<file path="src/rtl/detector_pkg.sv">
// Shared helpers for the level detector: counter sizing for the debounce stage.
package detector_pkg;

  // Width of a counter that must hold 0..debounce; at least one bit.
  function automatic int cnt_width(input int debounce);
    if (debounce < 1) return 1;
    return $clog2(debounce + 1);
  endfunction

endpackage

</file>
<file path="src/rtl/detector_sync_chain.sv">
// N-flop synchroniser for an asynchronous single-bit level.
// Reset loads INIT into every stage so nothing ripples out on release.
module sync_chain #(
  parameter int   STAGES = 2,
  parameter logic INIT   = 1'b0
) (
  input  logic clk,
  input  logic rst_n,
  input  logic d,
  output logic q
);

  logic [STAGES-1:0] chain_reg;

  always_ff @(posedge clk or negedge rst_n) begin
    if (!rst_n) chain_reg <= {STAGES{INIT}};
    else        chain_reg <= {chain_reg[STAGES-2:0], d};
  end

  assign q = chain_reg[STAGES-1];

endmodule

</file>
<file path="src/rtl/detector.sv">
// Synchronises and debounces an asynchronous level, then reports the stable
// level with registered one-cycle rising/falling/any-edge pulses.
module detector
  import detector_pkg::*;
#(
  parameter int   SYNC_STAGES = 2,
  parameter int   DEBOUNCE    = 4,
  parameter logic INIT        = 1'b0
) (
  input  logic i_clk,
  input  logic i_rst,
  input  logic i_in,
  output logic o_level,
  output logic o_posedge,
  output logic o_negedge,
  output logic o_edge
);

  logic s;
  logic level_reg, level_next;
  logic pos_reg, neg_reg, edge_reg;
  logic pos_next, neg_next;

  sync_chain #(
    .STAGES (SYNC_STAGES),
    .INIT   (INIT)
  ) u_sync (
    .clk   (i_clk),
    .rst_n (i_rst),
    .d     (i_in),
    .q     (s)
  );

  generate
    if (DEBOUNCE == 0) begin : g_bypass
      always_comb level_next = s;
    end else begin : g_debounce
      localparam int            CW   = cnt_width(DEBOUNCE);
      localparam logic [CW-1:0] LAST = CW'(DEBOUNCE - 1);

      logic [CW-1:0] cnt_reg, cnt_next;

      // Any cycle where s agrees with the level restarts the count.
      always_comb begin
        cnt_next   = '0;
        level_next = level_reg;
        if (s != level_reg) begin
          if (cnt_reg == LAST) level_next = s;
          else                 cnt_next   = cnt_reg + 1'b1;
        end
      end

      always_ff @(posedge i_clk or negedge i_rst) begin
        if (!i_rst) cnt_reg <= '0;
        else        cnt_reg <= cnt_next;
      end
    end
  endgenerate

  always_comb begin
    pos_next = level_next & ~level_reg;
    neg_next = ~level_next & level_reg;
  end

  always_ff @(posedge i_clk or negedge i_rst) begin
    if (!i_rst) begin
      level_reg <= INIT;
      pos_reg   <= 1'b0;
      neg_reg   <= 1'b0;
      edge_reg  <= 1'b0;
    end else begin
      level_reg <= level_next;
      pos_reg   <= pos_next;
      neg_reg   <= neg_next;
      edge_reg  <= pos_next | neg_next;
    end
  end

  assign o_level   = level_reg;
  assign o_posedge = pos_reg;
  assign o_negedge = neg_reg;
  assign o_edge    = edge_reg;

endmodule

</file>
<file path="config.mk">
export PLATFORM = asap7
export DESIGN_NAME = detector
export DESIGN_NICKNAME = d
export VERILOG_FILES = /design/src/rtl/detector_pkg.sv /design/src/rtl/detector_sync_chain.sv /design/src/rtl/detector.sv
export SDC_FILE = /design/constraint.sdc
export NUM_CORES = 1
export LEC_CHECK = 0
export BUFFER_PORTS_ARGS = -buffer_cell BUFx2_ASAP7_75t_R
export CAP_MARGIN = 20
export CORE_AREA = 0.5 0.5 4.6 4.8
export CORNER = TC
export CTS_CLUSTER_DIAMETER = 10
export CTS_CLUSTER_SIZE = 16
export DETAILED_ROUTE_END_ITERATION = 8
export DIE_AREA = 0 0 5.1 5.3
export GPL_TIMING_DRIVEN = 0
export PLACE_DENSITY_LB_ADDON = 0.2
export SYNTH_ARGS = -nofsm -noshare
export SYNTH_HDL_FRONTEND = slang
export SYNTH_HIERARCHICAL = 1
export SYNTH_MINIMUM_KEEP_SIZE = 0
export SYNTH_SLANG_ARGS = --single-unit
</file>
<file path="constraint.sdc">
# times in ps, capacitances in fF
create_clock -name i_clk -period 295 [get_ports i_clk]
set_input_delay 0 -clock i_clk [delete_from_list [all_inputs] [get_ports i_clk]]
set_output_delay 0 -clock i_clk [all_outputs]
set_load 0.5 [all_outputs]
</file>
# Yosys cells after proc, flatten, opt, wreduce, memory -nomap -nowiden
# Cells that the tools add are included.
# W data, S select, Z words.
classes:
  addsub: 1
  eq_ne: 2
  mux: 4
  bitwise_logic: 5
ops:
  columns: ["op", "n"]
  rows:
  - ["$mux W3", 2]
  - ["$add A3 B1 Y3 const B", 1]
  - ["$eq A3 B2 Y1 const B", 1]
  - ["$and A1 B1 Y1", 2]
  - ["$mux W1", 2]
  - ["$not A1 Y1", 2]
  - ["$ne A1 B1 Y1", 1]
  - ["$or A1 B1 Y1", 1]
totals:
  regBits: 9
  input_bits: 3
  output_inout_bits: 4
  wordCells: 18

# Longest topological paths before layout
# Gate-level depths: netlist of run 1.
logic_depth:
  word_depth: 6
  depth_mapped: 3
  mapped_depth_nobuf: 3

# Hierarchy
# The synthesis of run 1 kept the hierarchy.
modules_own_cells:
  columns: ["module", "n_inst", "cells_each", "area_per_inst_um2", "seq_area_each_um2"]
  rows:
  - ["detector", 1, 26, 4.359, 2.654]
  - ["sync_chain", 1, 5, 0.948, 0.758]

# Worst setup path after synthesis of run 1
# Ideal clock, no wire load.
synth_path:
  path_type: "flip-flop to flip-flop"
  startpoint: "register g_debounce.cnt_reg[0]"
  endpoint: "register level_reg, in the netlist o_level"
  setup_ps: 18.5
  t_arrival_ps: 135.9
  required_ps: 276.5
  slack_ps: 140.6
  path_stages_with_launch: 4
  n_path_buf: 0
  synth_period_minus_slack_ps: 154.4
  path_cell_list: "DFFASRHQNx1 -> NOR2x1 -> AO21x1 -> AND2x4"
synth_between:
  elab_chain_len: 3
synth_lines:
  columns: ["element", "line_no", "source"]
  rows:
  - ["from (decl)", "detector.sv:41", "logic [CW-1:0] cnt_reg, cnt_next;"]
  - ["from (signal assigned)", "detector.sv:55", "else cnt_reg <= cnt_next;"]
  - ["$eq A3 B2 Y1", "detector.sv:48", "if (cnt_reg == LAST) level_next = s;"]
  - ["$mux W1", "detector.sv:48", null]
  - ["$mux W1", "detector.sv:47", "if (s != level_reg) begin"]
  - ["to (signal assigned)", "detector.sv:72", "level_reg <= level_next;"]
  - ["to (decl)", "detector.sv:20", "logic level_reg, level_next;"]
# No other way between the ends.

# Worst setup path in the final report of run 1
# Same ends and word-level chain as after synthesis.

==> results.env, run 1 <==
OUTCOME='complete, no violations'
ROUTED_VIA_DENSITY=3.74
DIE_HEIGHT_UM=5.30
REG2REG_TO='o_level'
CP_MAX_FO=5
NET_COUNT_REPORTED_AT_FINISH=58
DRT-WIRELENGTH-PER-CELL_UM=0.810
P_LEAK_nW=4.45
H-TREE-DEPTH=1
TRITONCTS_CLOCK_TREE='built'
CTS_REPAIR_RESIZE_COUNT=0
FINALSETUPVIOLCOUNT=0
POST_DP_HPWL_UM=52
FULL_DIE_AREA_UM2=27.0
VDD_DROP_MAX_mV=2.26
POWER.DENSITY_nW_PER_UM2=13500
WORSTSKEWPAIRLATENCY_PS=38
WORST_SETUP_HOLD_PATH_CLK_SLEW_PS=18
YOSYSUNIQUECELLTYPES=15
POST_CTS_HOLD_BUFFER_COUNT=6
GPL.FINAL_WEIGHTED_CONGESTION=0.497
SWITCHINGPOWER_mW=0.0323
LAYOUT-AREA-OVERHEAD-VS-SYNTH_PCT=44.2
CLOCK_TREE.BUFFER_DEPTH=2
POWER_FRAC_COMB_PCT=31.7
SWITCHING_SHARE_PCT=31.2
DRC=0
MAXSLEWVIOLCOUNT=0
INSERTEDDIODECOUNT=0
GRT_START_MAX_NET_PINS=10
SYNTH.CELL_AREA_UM2=5.31
IO-PIN-COUNT=7
SYNTH_SEQ_AREA_SHARE_PCT=64.3
LARGEST_REGISTER_FF_COUNT=3
REG2REG_DEPTH=3
CRIT_PATH_END_KIND='flip-flop'
CORE.ROWCOUNT=15
LAYOUT.FILLER_CELLS=98
REPORT.FINAL.HOLD_VIOL_COUNT=0
CORE-AREA_UM2=16.4
SEQ_POWER_SHARE_PCT=43.5
GRT_SETUP_UNREPAIRED='no'
FINAL.PERIOD_UTILIZATION_PCT=56.2
DESIGN_POWER_TOTAL_mW=0.104
POSTSYNTHREGISTERBITS=9
REQUIRED_PS=316
GRT-OVFL-TOTAL=0
WORSTPATHARRIVAL_PS=187
FINAL_LAYOUT_SIZE_SUFFIX_GT1_SHARE_PCT=50.0
INT_POWER_mW=0.0714
POST-CTS-SETUP-BUFFER-COUNT=0
NUMBER_OF_GLOBAL_ROUTE_VIAS_BEFORE_REPAIR=337
NUMPORTBUFFERS=6
WORSTSETUPPATHTYPE='reg -> reg'
INITIAL_UTILIZATION_PCT=32.4
DETAILEDROUTE.FIRSTITERATIONVIOLATIONS=6
VIAS=314
SUMMED_NEGATIVE_SETUP_SLACK_OVER_ALL_ENDPOINTS_PS=0
HP-CLASS='in -> async'
POSTSYNTHAREAPERCELL_UM2=0.171
FMAXACHIEVABLE_MHz=6030
GRT_FIRST_PASS_WIRELENGTH_UM=124
RRSETUPSLACK_PS=129
MAX_CAP_VIOL_COUNT=0
TIMING.FINAL.CRIT_PERIOD_PS=166
YS_WARN_COUNT=33
DETAILEDROUTE.FIRSTPASSITERATIONCOUNT=2
WORST_REG2REG_STARTPOINT='g_debounce.cnt_reg[0]'
ROUTE.ANTENNA.REMAINING_NETS=0
FIN_WORST_SKEW_PS=2.34
CRITICAL_PATH.STARTPOINT_TYPE='flip-flop'
TIGHTEST_SLEW_PS=51.6
DIEWIDTH_UM=5.10
GLOBALROUTETOTALUTIL_PCT=4.08
POSTSYNTHCELLCOUNT=31
TIMING.MAX_SLEW.REL_SLACK_PCT=83.9
PWR-SHARE-CLK_PCT=24.8
NUMCLOCKSINKS=9
CLOCKROOTBUFFER='BUFx2_ASAP7_75t_R'
NUM_CTS_BUFFERS=3
ROUTED_WL_UM=68
layout make-up:
class / instances / area (µm²) / area share, %
flip-flops and latches: 9 / 3.41 / 44.6
multi-input cells: 12 / 1.37 / 17.9
repair buffers: 12 / 0.875 / 11.4
well taps: 30 / 0.875 / 11.4
inverters: 8 / 0.437 / 5.71
tie cells: 9 / 0.394 / 5.14
clock buffers: 4 / 0.292 / 3.81
layout by cell type (no fill, tap or decap), types with 2 or more instances in the layout:
cell / instances
DFFASRHQNx1_ASAP7_75t_R: 9
INVx2_ASAP7_75t_R: 2
BUFx2_ASAP7_75t_R: 16
AND4x2_ASAP7_75t_R: 2
INVx3_ASAP7_75t_R: 2
INVx1_ASAP7_75t_R: 4
AND2x2_ASAP7_75t_R: 2
TIEHIx1_ASAP7_75t_R: 9
critical path: stages, from the launching register on:
cell                     delay, ps
DFFASRHQNx1_ASAP7_75t_R         76
NOR2x1_ASAP7_75t_R              27
AO21x1_ASAP7_75t_R              26
AND2x4_ASAP7_75t_R              19
cells by family after synthesis:
kind of cell | share of synthesized area, %
compound gates | 3.85
other cells | 1.65
buf+inv | 8.24
flops | 64.3
xor+xnor | 6.32
simple gates | 15.7
power groups by stage:
stage,Combinational [mW],Sequential (mW),Clock (mW)
floorplan,0.0256,0.0451,0
CTS,0.0331,0.0452,0.0260
detailed placement,0.0315,0.0459,0
finish,0.0329,0.0451,0.0257
global route,0.0347,0.0458,0.0273
global placement,0.0314,0.0456,0
cells in the mapped netlist:
| cell | number | area, µm² |
|---|---|---|
| TIEHIx1_ASAP7_75t_R | 2 | 0.0875 |
| XOR2x2_ASAP7_75t_R | 1 | 0.160 |
| INVx1_ASAP7_75t_R | 4 | 0.175 |
| XNOR2x1_ASAP7_75t_R | 1 | 0.175 |
| AND3x1_ASAP7_75t_R | 1 | 0.0875 |
| AO21x1_ASAP7_75t_R | 1 | 0.0875 |
| NOR2x1_ASAP7_75t_R | 1 | 0.0875 |
| AND2x2_ASAP7_75t_R | 2 | 0.175 |
| DFFASRHQNx1_ASAP7_75t_R | 9 | 3.41 |
| INVx2_ASAP7_75t_R | 2 | 0.117 |
| AND2x4_ASAP7_75t_R | 1 | 0.146 |
| AND4x2_ASAP7_75t_R | 2 | 0.233 |
| OA211x2_ASAP7_75t_R | 1 | 0.117 |
| OR4x1_ASAP7_75t_R | 1 | 0.102 |
| INVx3_ASAP7_75t_R | 2 | 0.146 |
how the worst max path moves through the flow:
| stage | startpoint | to | slack [ps] | depth (start not counted) |
|---|---|---|---|---|
| 6_report | g_debounce.cnt_reg[0] | o_level | 129 | 3 |
| 5_1_grt | g_debounce.cnt_reg[0] | o_level | 123 | 3 |
| 4_1_cts | g_debounce.cnt_reg[0] | o_level | 129 | 3 |
| 3_5_place_dp | g_debounce.cnt_reg[0] | o_level | 134 | 3 |
| 3_3_place_gp | g_debounce.cnt_reg[0] | o_level | 135 | 3 |
| 2_1_floorplan | g_debounce.cnt_reg[0] | o_level | 141 | 3 |
metrics by stage:
stage | setup slack [ps] | hold slack, ps | instances | cell area [µm²] | utilization, %
2_1_floorplan | 141 | -21.2 | 38 | 5.61 | -
6_report | 129 | 4.34 | 84 | 7.65 | 46.7
5_1_grt | 123 | 3.73 | 84 | 7.65 | 46.7
3_3_place_gp | 135 | 1.09 | 74 | 6.93 | 42.2
3_5_place_dp | 134 | 2.11 | 74 | 6.93 | 42.2
4_1_cts | 129 | 4.47 | 84 | 7.65 | 46.7
metal layers:
| metal | global-route usage [%] | wire, µm | part of all wire, % |
|---|---|---|---|
| M2 | 7.24 | 23 | 34 |
| M4 | 1.95 | 6 | 8.8 |
| M7 | 0 | 0 | 0 |
| M3 | 8.32 | 37 | 54 |
| M5 | 2.50 | 0 | 0 |
| M6 | 0 | 0 | 0 |
Note: power is estimated with default switching activity, not from simulation.
==> run 2: changes to the inputs <==
clock period = 150 ps   (was 295 ps; I/O delays follow)
==> run 2 against run 1 <==
Against the previous run: the flow now finishes with violations (setup timing); critical endpoint unchanged; global-route usage fell by 0.093 points; largest power group unchanged; sequential cell count is the same; first-iteration DRC count decreased by 33%; sequential share of layout area decreased by 1.4 points.
==> results.env, run 2 (synthesis results as in run 1) <==
WORSTSETUPPATHTYPE='reg -> reg'
INITIAL_UTILIZATION_PCT=32.4  # unchanged
DIE_HEIGHT_UM=5.30  # unchanged
POST_DP_HPWL_UM=49.9  # -4.0%
GRT-OVFL-TOTAL=0  # unchanged
POWER.DENSITY_nW_PER_UM2=26700  # +97%
NUM_CTS_BUFFERS=3  # unchanged
MOST_USED_CELLS_IN_THE_LAYOUT_EXCLUDING_FILL_AND_TAP_CELLS='BUFx2_ASAP7_75t_R (15), DFFASRHQNx1_ASAP7_75t_R (9), TIEHIx1_ASAP7_75t_R (9)'
REQUIRED_PS=171  # -145 ps
TRITONCTS_CLOCK_TREE='built'
CORE-AREA_UM2=16.4  # unchanged
DIEWIDTH_UM=5.10  # unchanged
WORSTPATHARRIVAL_PS=180  # -7 ps
WORST_SETUP_HOLD_PATH_CLK_SLEW_PS=17  # about the same
NUMPORTBUFFERS=6  # unchanged
FMAXACHIEVABLE_MHz=6280  # +4.1%
M4_TRACK_UTILIZATION_FROM_GLOBAL_ROUTING_PCT=2.12  # +0.18 points
CORE.ROWCOUNT=15  # unchanged
INSERTEDDIODECOUNT=0  # unchanged
TIMING.MAX_SLEW.REL_SLACK_PCT=84.2  # +0.28 points
LAYOUT.FILLER_CELLS=93  # -5.1%
LARGEST_REGISTER_FF_COUNT=3  # unchanged
GRT.BUSIEST_LAYER='M3'
IO-PIN-COUNT=7  # unchanged
NUMCLOCKSINKS=9  # unchanged
ROUTED_VIA_DENSITY=3.57  # -4.5%
GRT_SETUP_UNREPAIRED='yes'
OUTCOME='complete, but fails checks'
ROUTE.ANTENNA.REMAINING_NETS=0  # unchanged
GLOBALROUTETOTALUTIL_PCT=3.99  # -0.093 points
NUMBER_OF_GLOBAL_ROUTE_VIAS_BEFORE_REPAIR=332  # -1.5%
GLOBAL_ROUTE_M3_UTILIZATION_PCT=7.71  # -0.61 points
GRT_FIRST_PASS_WIRELENGTH_UM=121  # -2.4%
POST-ROUTE-UTIL_PCT=48.2  # +1.5 points
VIAS=307  # -2.2%
FAILING_CHECKS='setup timing'
RRSETUPSLACK_PS=-9  # -138 ps
MAX_CAP_VIOL_COUNT=0  # unchanged
SUMMED_NEGATIVE_SETUP_SLACK_OVER_ALL_ENDPOINTS_PS=-32.3  # -32.3 ps
POST-PLACE-CELLS=74  # unchanged
CLOCK_TREE.BUFFER_DEPTH=2  # unchanged
TIMING.FINAL.CRIT_PERIOD_PS=159  # -6.53 ps
TIGHTEST_SLEW_PS=50.7  # -0.908 ps
FINAL_CELLS=86  # +2.4%
DESIGN_POWER_TOTAL_mW=0.211  # +100%
FINAL.PERIOD_UTILIZATION_PCT=106  # +50 points
GR-USAGE-M2_PCT=7.37  # +0.13 points
VDD_DROP_MAX_mV=5.31  # +140%
DETAILEDROUTE.FIRSTITERATIONVIOLATIONS=4  # -2
GRT_START_MAX_NET_PINS=10  # unchanged
FINAL_CELL_AREA_UM2=7.90  # +3.2%
P_LEAK_nW=4.80  # +8.0%
MAXSLEWVIOLCOUNT=0  # unchanged
NET_COUNT_REPORTED_AT_FINISH=60  # +3.4%
MOSTFREQUENTLAYOUTCELL='BUFx2_ASAP7_75t_R'
CP_MAX_FO=4  # -1
LAYOUT-AREA-OVERHEAD-VS-SYNTH_PCT=48.9
FINALSETUPVIOLCOUNT=6  # +6
HP-CLASS='in -> async'
GPL.FINAL_WEIGHTED_CONGESTION=0.499  # +0.48%
FIN_WORST_SKEW_PS=2.07  # -0.270 ps
FINALWORSTSETUPSLACK_PS=-9.26  # -138 ps
CELL_AREA_PLACED_UM2=6.93  # unchanged
H-TREE-DEPTH=1  # unchanged
CLOCKROOTBUFFER='BUFx2_ASAP7_75t_R'
DRT-WIRELENGTH-PER-CELL_UM=0.756  # -6.6%
FULL_DIE_AREA_UM2=27.0  # unchanged
ROUTED_WL_UM=65  # -4.4%
CRIT_PATH_END_KIND='flip-flop'
WORSTSKEWPAIRLATENCY_PS=37  # about the same
DRC=0  # unchanged
CRITICAL_PATH.STARTPOINT_TYPE='flip-flop'
REPORT.FINAL.HOLD_VIOL_COUNT=0  # unchanged
FINAL_LAYOUT_SIZE_SUFFIX_GT1_SHARE_PCT=51.8  # +1.8 points
DETAILEDROUTE.FIRSTPASSITERATIONCOUNT=2  # unchanged
[run 2: changes by cell type in the layout (fill, tap and decap cells not counted)]
cell | before | now
BUFx2_ASAP7_75t_R | 16 | 15
BUFx6f_ASAP7_75t_R | 0 | 1
BUFx3_ASAP7_75t_R | 0 | 2
[run 2: stage by stage]
step / setup WS (ps) / hold WS [ps]
2_1_floorplan: -3.05 / -21.2
3_3_place_gp: -8.94 / 1.18
3_5_place_dp: -8.76 / 1.81
4_1_cts: -10.9 / 4.28
5_1_grt: -16.4 / 2.94
6_report: -9.26 / 4.24
[run 2: path summary, 6_finish.rpt]
path / from / endpoint / depth (start not counted)
max in group asynchronous: i_rst / o_negedge / 4
min: i_rst / u_sync/chain_reg[0] / 4
min reg2reg: u_sync/chain_reg[0] / u_sync/chain_reg[1] / 1
max: g_debounce.cnt_reg[1] / o_level / 3
min in group i_clk: i_in / u_sync/chain_reg[0] / 4
max reg2reg: g_debounce.cnt_reg[1] / o_level / 3
[run 2: cell type report]
| class | instances | area (µm²) | share of cell area (%) |
|---|---|---|---|
| clock buffers | 4 | 0.292 | 3.69 |
| flip-flops and latches | 9 | 3.41 | 43.2 |
| repair buffers | 14 | 1.12 | 14.2 |
| inverters | 8 | 0.437 | 5.54 |
| multi-input cells | 12 | 1.37 | 17.3 |
| tie cells | 9 | 0.394 | 4.98 |
| well taps | 30 | 0.875 | 11.1 |
[run 2: routing by layer]
metal  vias up  routed length [µm]
M1         132                   -
M7           -                   0
M4           2                   6
M3          11                  36
M6           0                   0
M2         162                  22
M5           0                   0
[run 2: where the power goes]
group / switching, mW / internal, mW
logic: 0.0281 / 0.0477
clock network: 0.0231 / 0.0269
registers: 0.0125 / 0.0727
total: 0.0637 / 0.147
[run 2: timing repair]
item                                    CTS  global route
endpoints found under the setup margin    7             7
pin swaps                                 5             4
cloned                                    0             0
hold buffers                              6             0
setup buffers                             2             0
endpoints found under the hold margin    10             0
resized for setup                         0             1
[run 2: worst max-delay path, stage by stage (launching register included)]
cell and delay (ps):
DFFASRHQNx1_ASAP7_75t_R 73, NOR2x1_ASAP7_75t_R 27, AO21x1_ASAP7_75t_R 24, AND2x4_ASAP7_75t_R 19
==> run 3: changes to the inputs <==
ABC_AREA = 1   (was not set)
CORE_AREA = 1 1 5.1 5.3   (was 0.5 0.5 4.6 4.8)
DIE_AREA = 0 0 6.1 6.3   (was 0 0 5.1 5.3)
==> run 3 against run 2 <==
Against the previous run: the run still ends with setup timing unresolved; first-iteration DRC count grew 75%; area after synthesis increased by 6.3%; critical path depth unchanged; non-clock buffer count grew 2; fmax rose by 4.1%; global-route usage is 1.1 points lower; combinational power rose by 6.1%; routed wire length up 12%; register-to-register slack improved by 6 ps; sequential share of layout area fell by 2.7 points; critical path type unchanged; largest cell class unchanged.
==> results.env, run 3 <==
CORE.ROWCOUNT=15  # unchanged
DESIGN_POWER_TOTAL_mW=0.217  # +2.7%
DIEWIDTH_UM=6.10  # +20%
OUTCOME='complete, but fails checks'
POST_DP_HPWL_UM=58.1  # +16%
YS_WARN_COUNT=33  # unchanged
MAX_CAP_VIOL_COUNT=0  # unchanged
GRT-OVFL-TOTAL=0  # unchanged
P_LEAK_nW=5.01  # +4.2%
DPL_WORST_SLACK_PS=-8.04  # +0.723 ps
NUMCLOCKSINKS=9  # unchanged
NET_COUNT_REPORTED_AT_FINISH=65  # +8.3%
LAYOUT-AREA-OVERHEAD-VS-SYNTH_PCT=49.4
CRIT_PATH_END_KIND='flip-flop'
FINAL_CELL_AREA_UM2=8.43  # +6.6%
SEQ_POWER_SHARE_PCT=39.9  # -0.5 points
REQUIRED_PS=171  # about the same
H-TREE-DEPTH=1  # unchanged
SYNTH_FLOP_CELL='DFFASRHQNx1_ASAP7_75t_R'
POSTSYNTHCELLCOUNT=34  # +9.7%
NUMPORTBUFFERS=6  # unchanged
SYNTH-ASYNC-RESET-RATIO_PCT=100  # unchanged
YOSYSUNIQUECELLTYPES=13  # -2
CLOCKROOTBUFFER='BUFx2_ASAP7_75t_R'
TIMING.FINAL.CRIT_PERIOD_PS=153  # -6.27 ps
MULTI_INPUT_AREA_UM2=1.68  # +22%
NETLIST_TOP_CELLS_COUNT='DFFASRHQNx1_ASAP7_75t_R (9), INVx1_ASAP7_75t_R (6), NAND2x1_ASAP7_75t_R (3), NOR2x1_ASAP7_75t_R (3), NOR3x1_ASAP7_75t_R (3)'
CELL_AREA_PLACED_UM2=7.26  # +4.8%
CRITICAL_PATH.STARTPOINT_TYPE='flip-flop'
POWER.DENSITY_nW_PER_UM2=25700  # -3.7%
VIAS=345  # +12%
DETAILEDROUTE.FIRSTITERATIONVIOLATIONS=7  # +3
GRT_FIRST_PASS_WIRELENGTH_UM=127  # +5.0%
ROUTED_WL_UM=73  # +12%
DIE_HEIGHT_UM=6.30  # +19%
POWER_FRAC_COMB_PCT=37.1  # +1.2 points
CORE-AREA_UM2=16.4  # unchanged
GRT_START_MAX_NET_PINS=10  # unchanged
POSTSYNTHAREAPERCELL_UM2=0.166  # -3.1%
SEQCELLAREA_UM2=3.41  # unchanged
FULL_DIE_AREA_UM2=38.4  # +42%
VDD_DROP_MAX_mV=5.80  # +9.4%
SYNTH.TOP_CELL.AREA_SHARE_PCT=60.5  # -3.8 points
PWR-SHARE-CLK_PCT=23.0  # -0.7 points
IO-PIN-COUNT=7  # unchanged
WORSTPATHARRIVAL_PS=174  # -7 ps
LARGEST_REGISTER_FF_COUNT=3  # unchanged
TRITONCTS_CLOCK_TREE='built'
INITIAL_UTILIZATION_PCT=34.4  # +2.0 points
YOSYSMOSTFREQUENTCELL='DFFASRHQNx1_ASAP7_75t_R'
FMAXACHIEVABLE_MHz=6540  # +4.1%
MOST_USED_CELLS_IN_THE_LAYOUT_EXCLUDING_FILL_AND_TAP_CELLS='BUFx2_ASAP7_75t_R (15), DFFASRHQNx1_ASAP7_75t_R (9), TIEHIx1_ASAP7_75t_R (9)'
ROUTE.ANTENNA.REMAINING_NETS=0  # unchanged
YOSYSTOPAREACELL='DFFASRHQNx1_ASAP7_75t_R'
FINAL.PERIOD_UTILIZATION_PCT=102  # -4.2 points
DRT-WIRELENGTH-PER-CELL_UM=0.802  # +6.1%
NUMBER_OF_GLOBAL_ROUTE_VIAS_BEFORE_REPAIR=342  # +3.0%
TIMING.MAX_SLEW.REL_SLACK_PCT=83.5  # -0.65 points
SYNTH_SEQ_AREA_SHARE_PCT=60.5  # -3.8 points
NUM_CTS_BUFFERS=3  # unchanged
GLOBALROUTETOTALUTIL_PCT=2.86  # -1.1 points
SWITCHINGPOWER_mW=0.0792  # +24%
FINALSETUPVIOLCOUNT=4  # -2
POSTSYNTHREGISTERBITS=9  # unchanged
CP_MAX_FO=4  # unchanged
POST-ROUTE-UTIL_PCT=51.4  # +3.2 points
WORSTSKEWPAIRLATENCY_PS=38  # about the same
HP-CLASS='in -> async'
TIMING.HOLD.WS_PS=3.74  # -0.493 ps
WORSTSETUPPATHTYPE='reg -> reg'
ROUTED_VIA_DENSITY=3.79  # +6.2%
FINALWORSTSETUPSLACK_PS=-2.99  # +6.27 ps
TIGHTEST_SLEW_PS=52.7  # +2.08 ps
DETAILEDROUTE.FIRSTPASSITERATIONCOUNT=2  # unchanged
REPORT.FINAL.HOLD_VIOL_COUNT=0  # unchanged
INT_POWER_mW=0.138  # -6.6%
DRC=0  # unchanged
MOSTFREQUENTLAYOUTCELL='BUFx2_ASAP7_75t_R'
FAILING_CHECKS='setup timing'
SYNTH.CELL_AREA_UM2=5.64  # +6.3%
FINAL_LAYOUT_SIZE_SUFFIX_GT1_SHARE_PCT=44.3  # -7.5 points
INSERTEDDIODECOUNT=0  # unchanged
CLOCK_TREE.BUFFER_DEPTH=2  # unchanged
WORST_SETUP_HOLD_PATH_CLK_SLEW_PS=17  # about the same
GPL.FINAL_WEIGHTED_CONGESTION=0.481  # -3.7%
FIN_WORST_SKEW_PS=2.22  # +0.151 ps
GRT_SETUP_UNREPAIRED='yes'
SWITCHING_SHARE_PCT=36.5  # +6.3 points
FINAL_CELLS=91  # +5.8%
MAXSLEWVIOLCOUNT=0  # unchanged
SUMMED_NEGATIVE_SETUP_SLACK_OVER_ALL_ENDPOINTS_PS=-5.65  # +26.7 ps
LAYOUT.FILLER_CELLS=97  # +4.3%
SYNTH.AREA.TOP_CELLS='DFFASRHQNx1_ASAP7_75t_R (60%), NOR3x1_ASAP7_75t_R (8.5%), INVx1_ASAP7_75t_R (4.7%), NAND2x1_ASAP7_75t_R (4.7%), NOR2x1_ASAP7_75t_R (4.7%)'
POST-PLACE-CELLS=77  # +4.1%
==> run 3: cell families (layout without fill, tap and decap cells) <==
logic type	after synthesis	after routing	share of synthesized area [%]
DFF	9	9	60.5
xor gates and xnor gates	1	1	2.84
AOI/OAI and AO/OA	1	1	2.07
buffers and inverters	9	29	8.27
and+or+nand+nor	12	12	24.8
other	2	9	1.55
==> run 3: critical path: stages, from the launching register on <==
cell	delay [ps]
DFFASRHQNx1_ASAP7_75t_R	74
NOR2x2_ASAP7_75t_R	23
BUFx3_ASAP7_75t_R	24
NOR3x1_ASAP7_75t_R	14
==> run 3: power by group through the flow <==
stage	logic, mW	registers [mW]	clock network [mW]
after CTS	0.0746	0.0859	0.0511
after floorplan	0.0514	0.0869	0
after global placement	0.0631	0.0877	0
after global routing	0.0849	0.0876	0.0538
final	0.0804	0.0866	0.0499
after detailed placement	0.0638	0.0883	0
==> run 3: timing repair <==
item                                   CTS  global route
gates resized for setup                  1             1
setup endpoints to repair                6             8
endpoints found under the hold margin   10             0
hold buffers                             6             0
setup buffers                            2             2
pin swaps                                2             4
cloned                                   0             0
==> run 3: area by class of cell <==
type	count	area share, %
Sequential cell	9	40.5
Multi-Input combinational cell	14	19.9
Timing Repair Buffer	16	15.4
Tap cell	30	10.4
Inverter	9	5.71
Tie cell	9	4.67
Clock buffer	4	3.46
==> run 3: path summary, 6_finish.rpt <==
check / slack, ps / to / cells past startpoint / startpoint
setup / recovery: -3 / g_debounce.cnt_reg[2] / 3 / g_debounce.cnt_reg[0]
hold / removal: 4 / g_debounce.cnt_reg[0] / 4 / i_rst
setup reg to reg: -3 / g_debounce.cnt_reg[2] / 3 / g_debounce.cnt_reg[0]
hold reg to reg: 52 / u_sync/chain_reg[1] / 1 / u_sync/chain_reg[0]
max in group asynchronous: 131 / o_negedge / 4 / i_rst
min in group i_clk: 13 / u_sync/chain_reg[0] / 4 / i_in
==> run 3: metal layers <==
metal	track usage, %	part of all wire (%)	vias up	wire length (µm)
M2	4.48	30	183	22
M6	0	0	0	0
M1	-	-	140	-
M7	0	0	-	0
M4	2.18	12	6	9
M5	2.50	5.5	0	4
M3	5.13	49	16	36
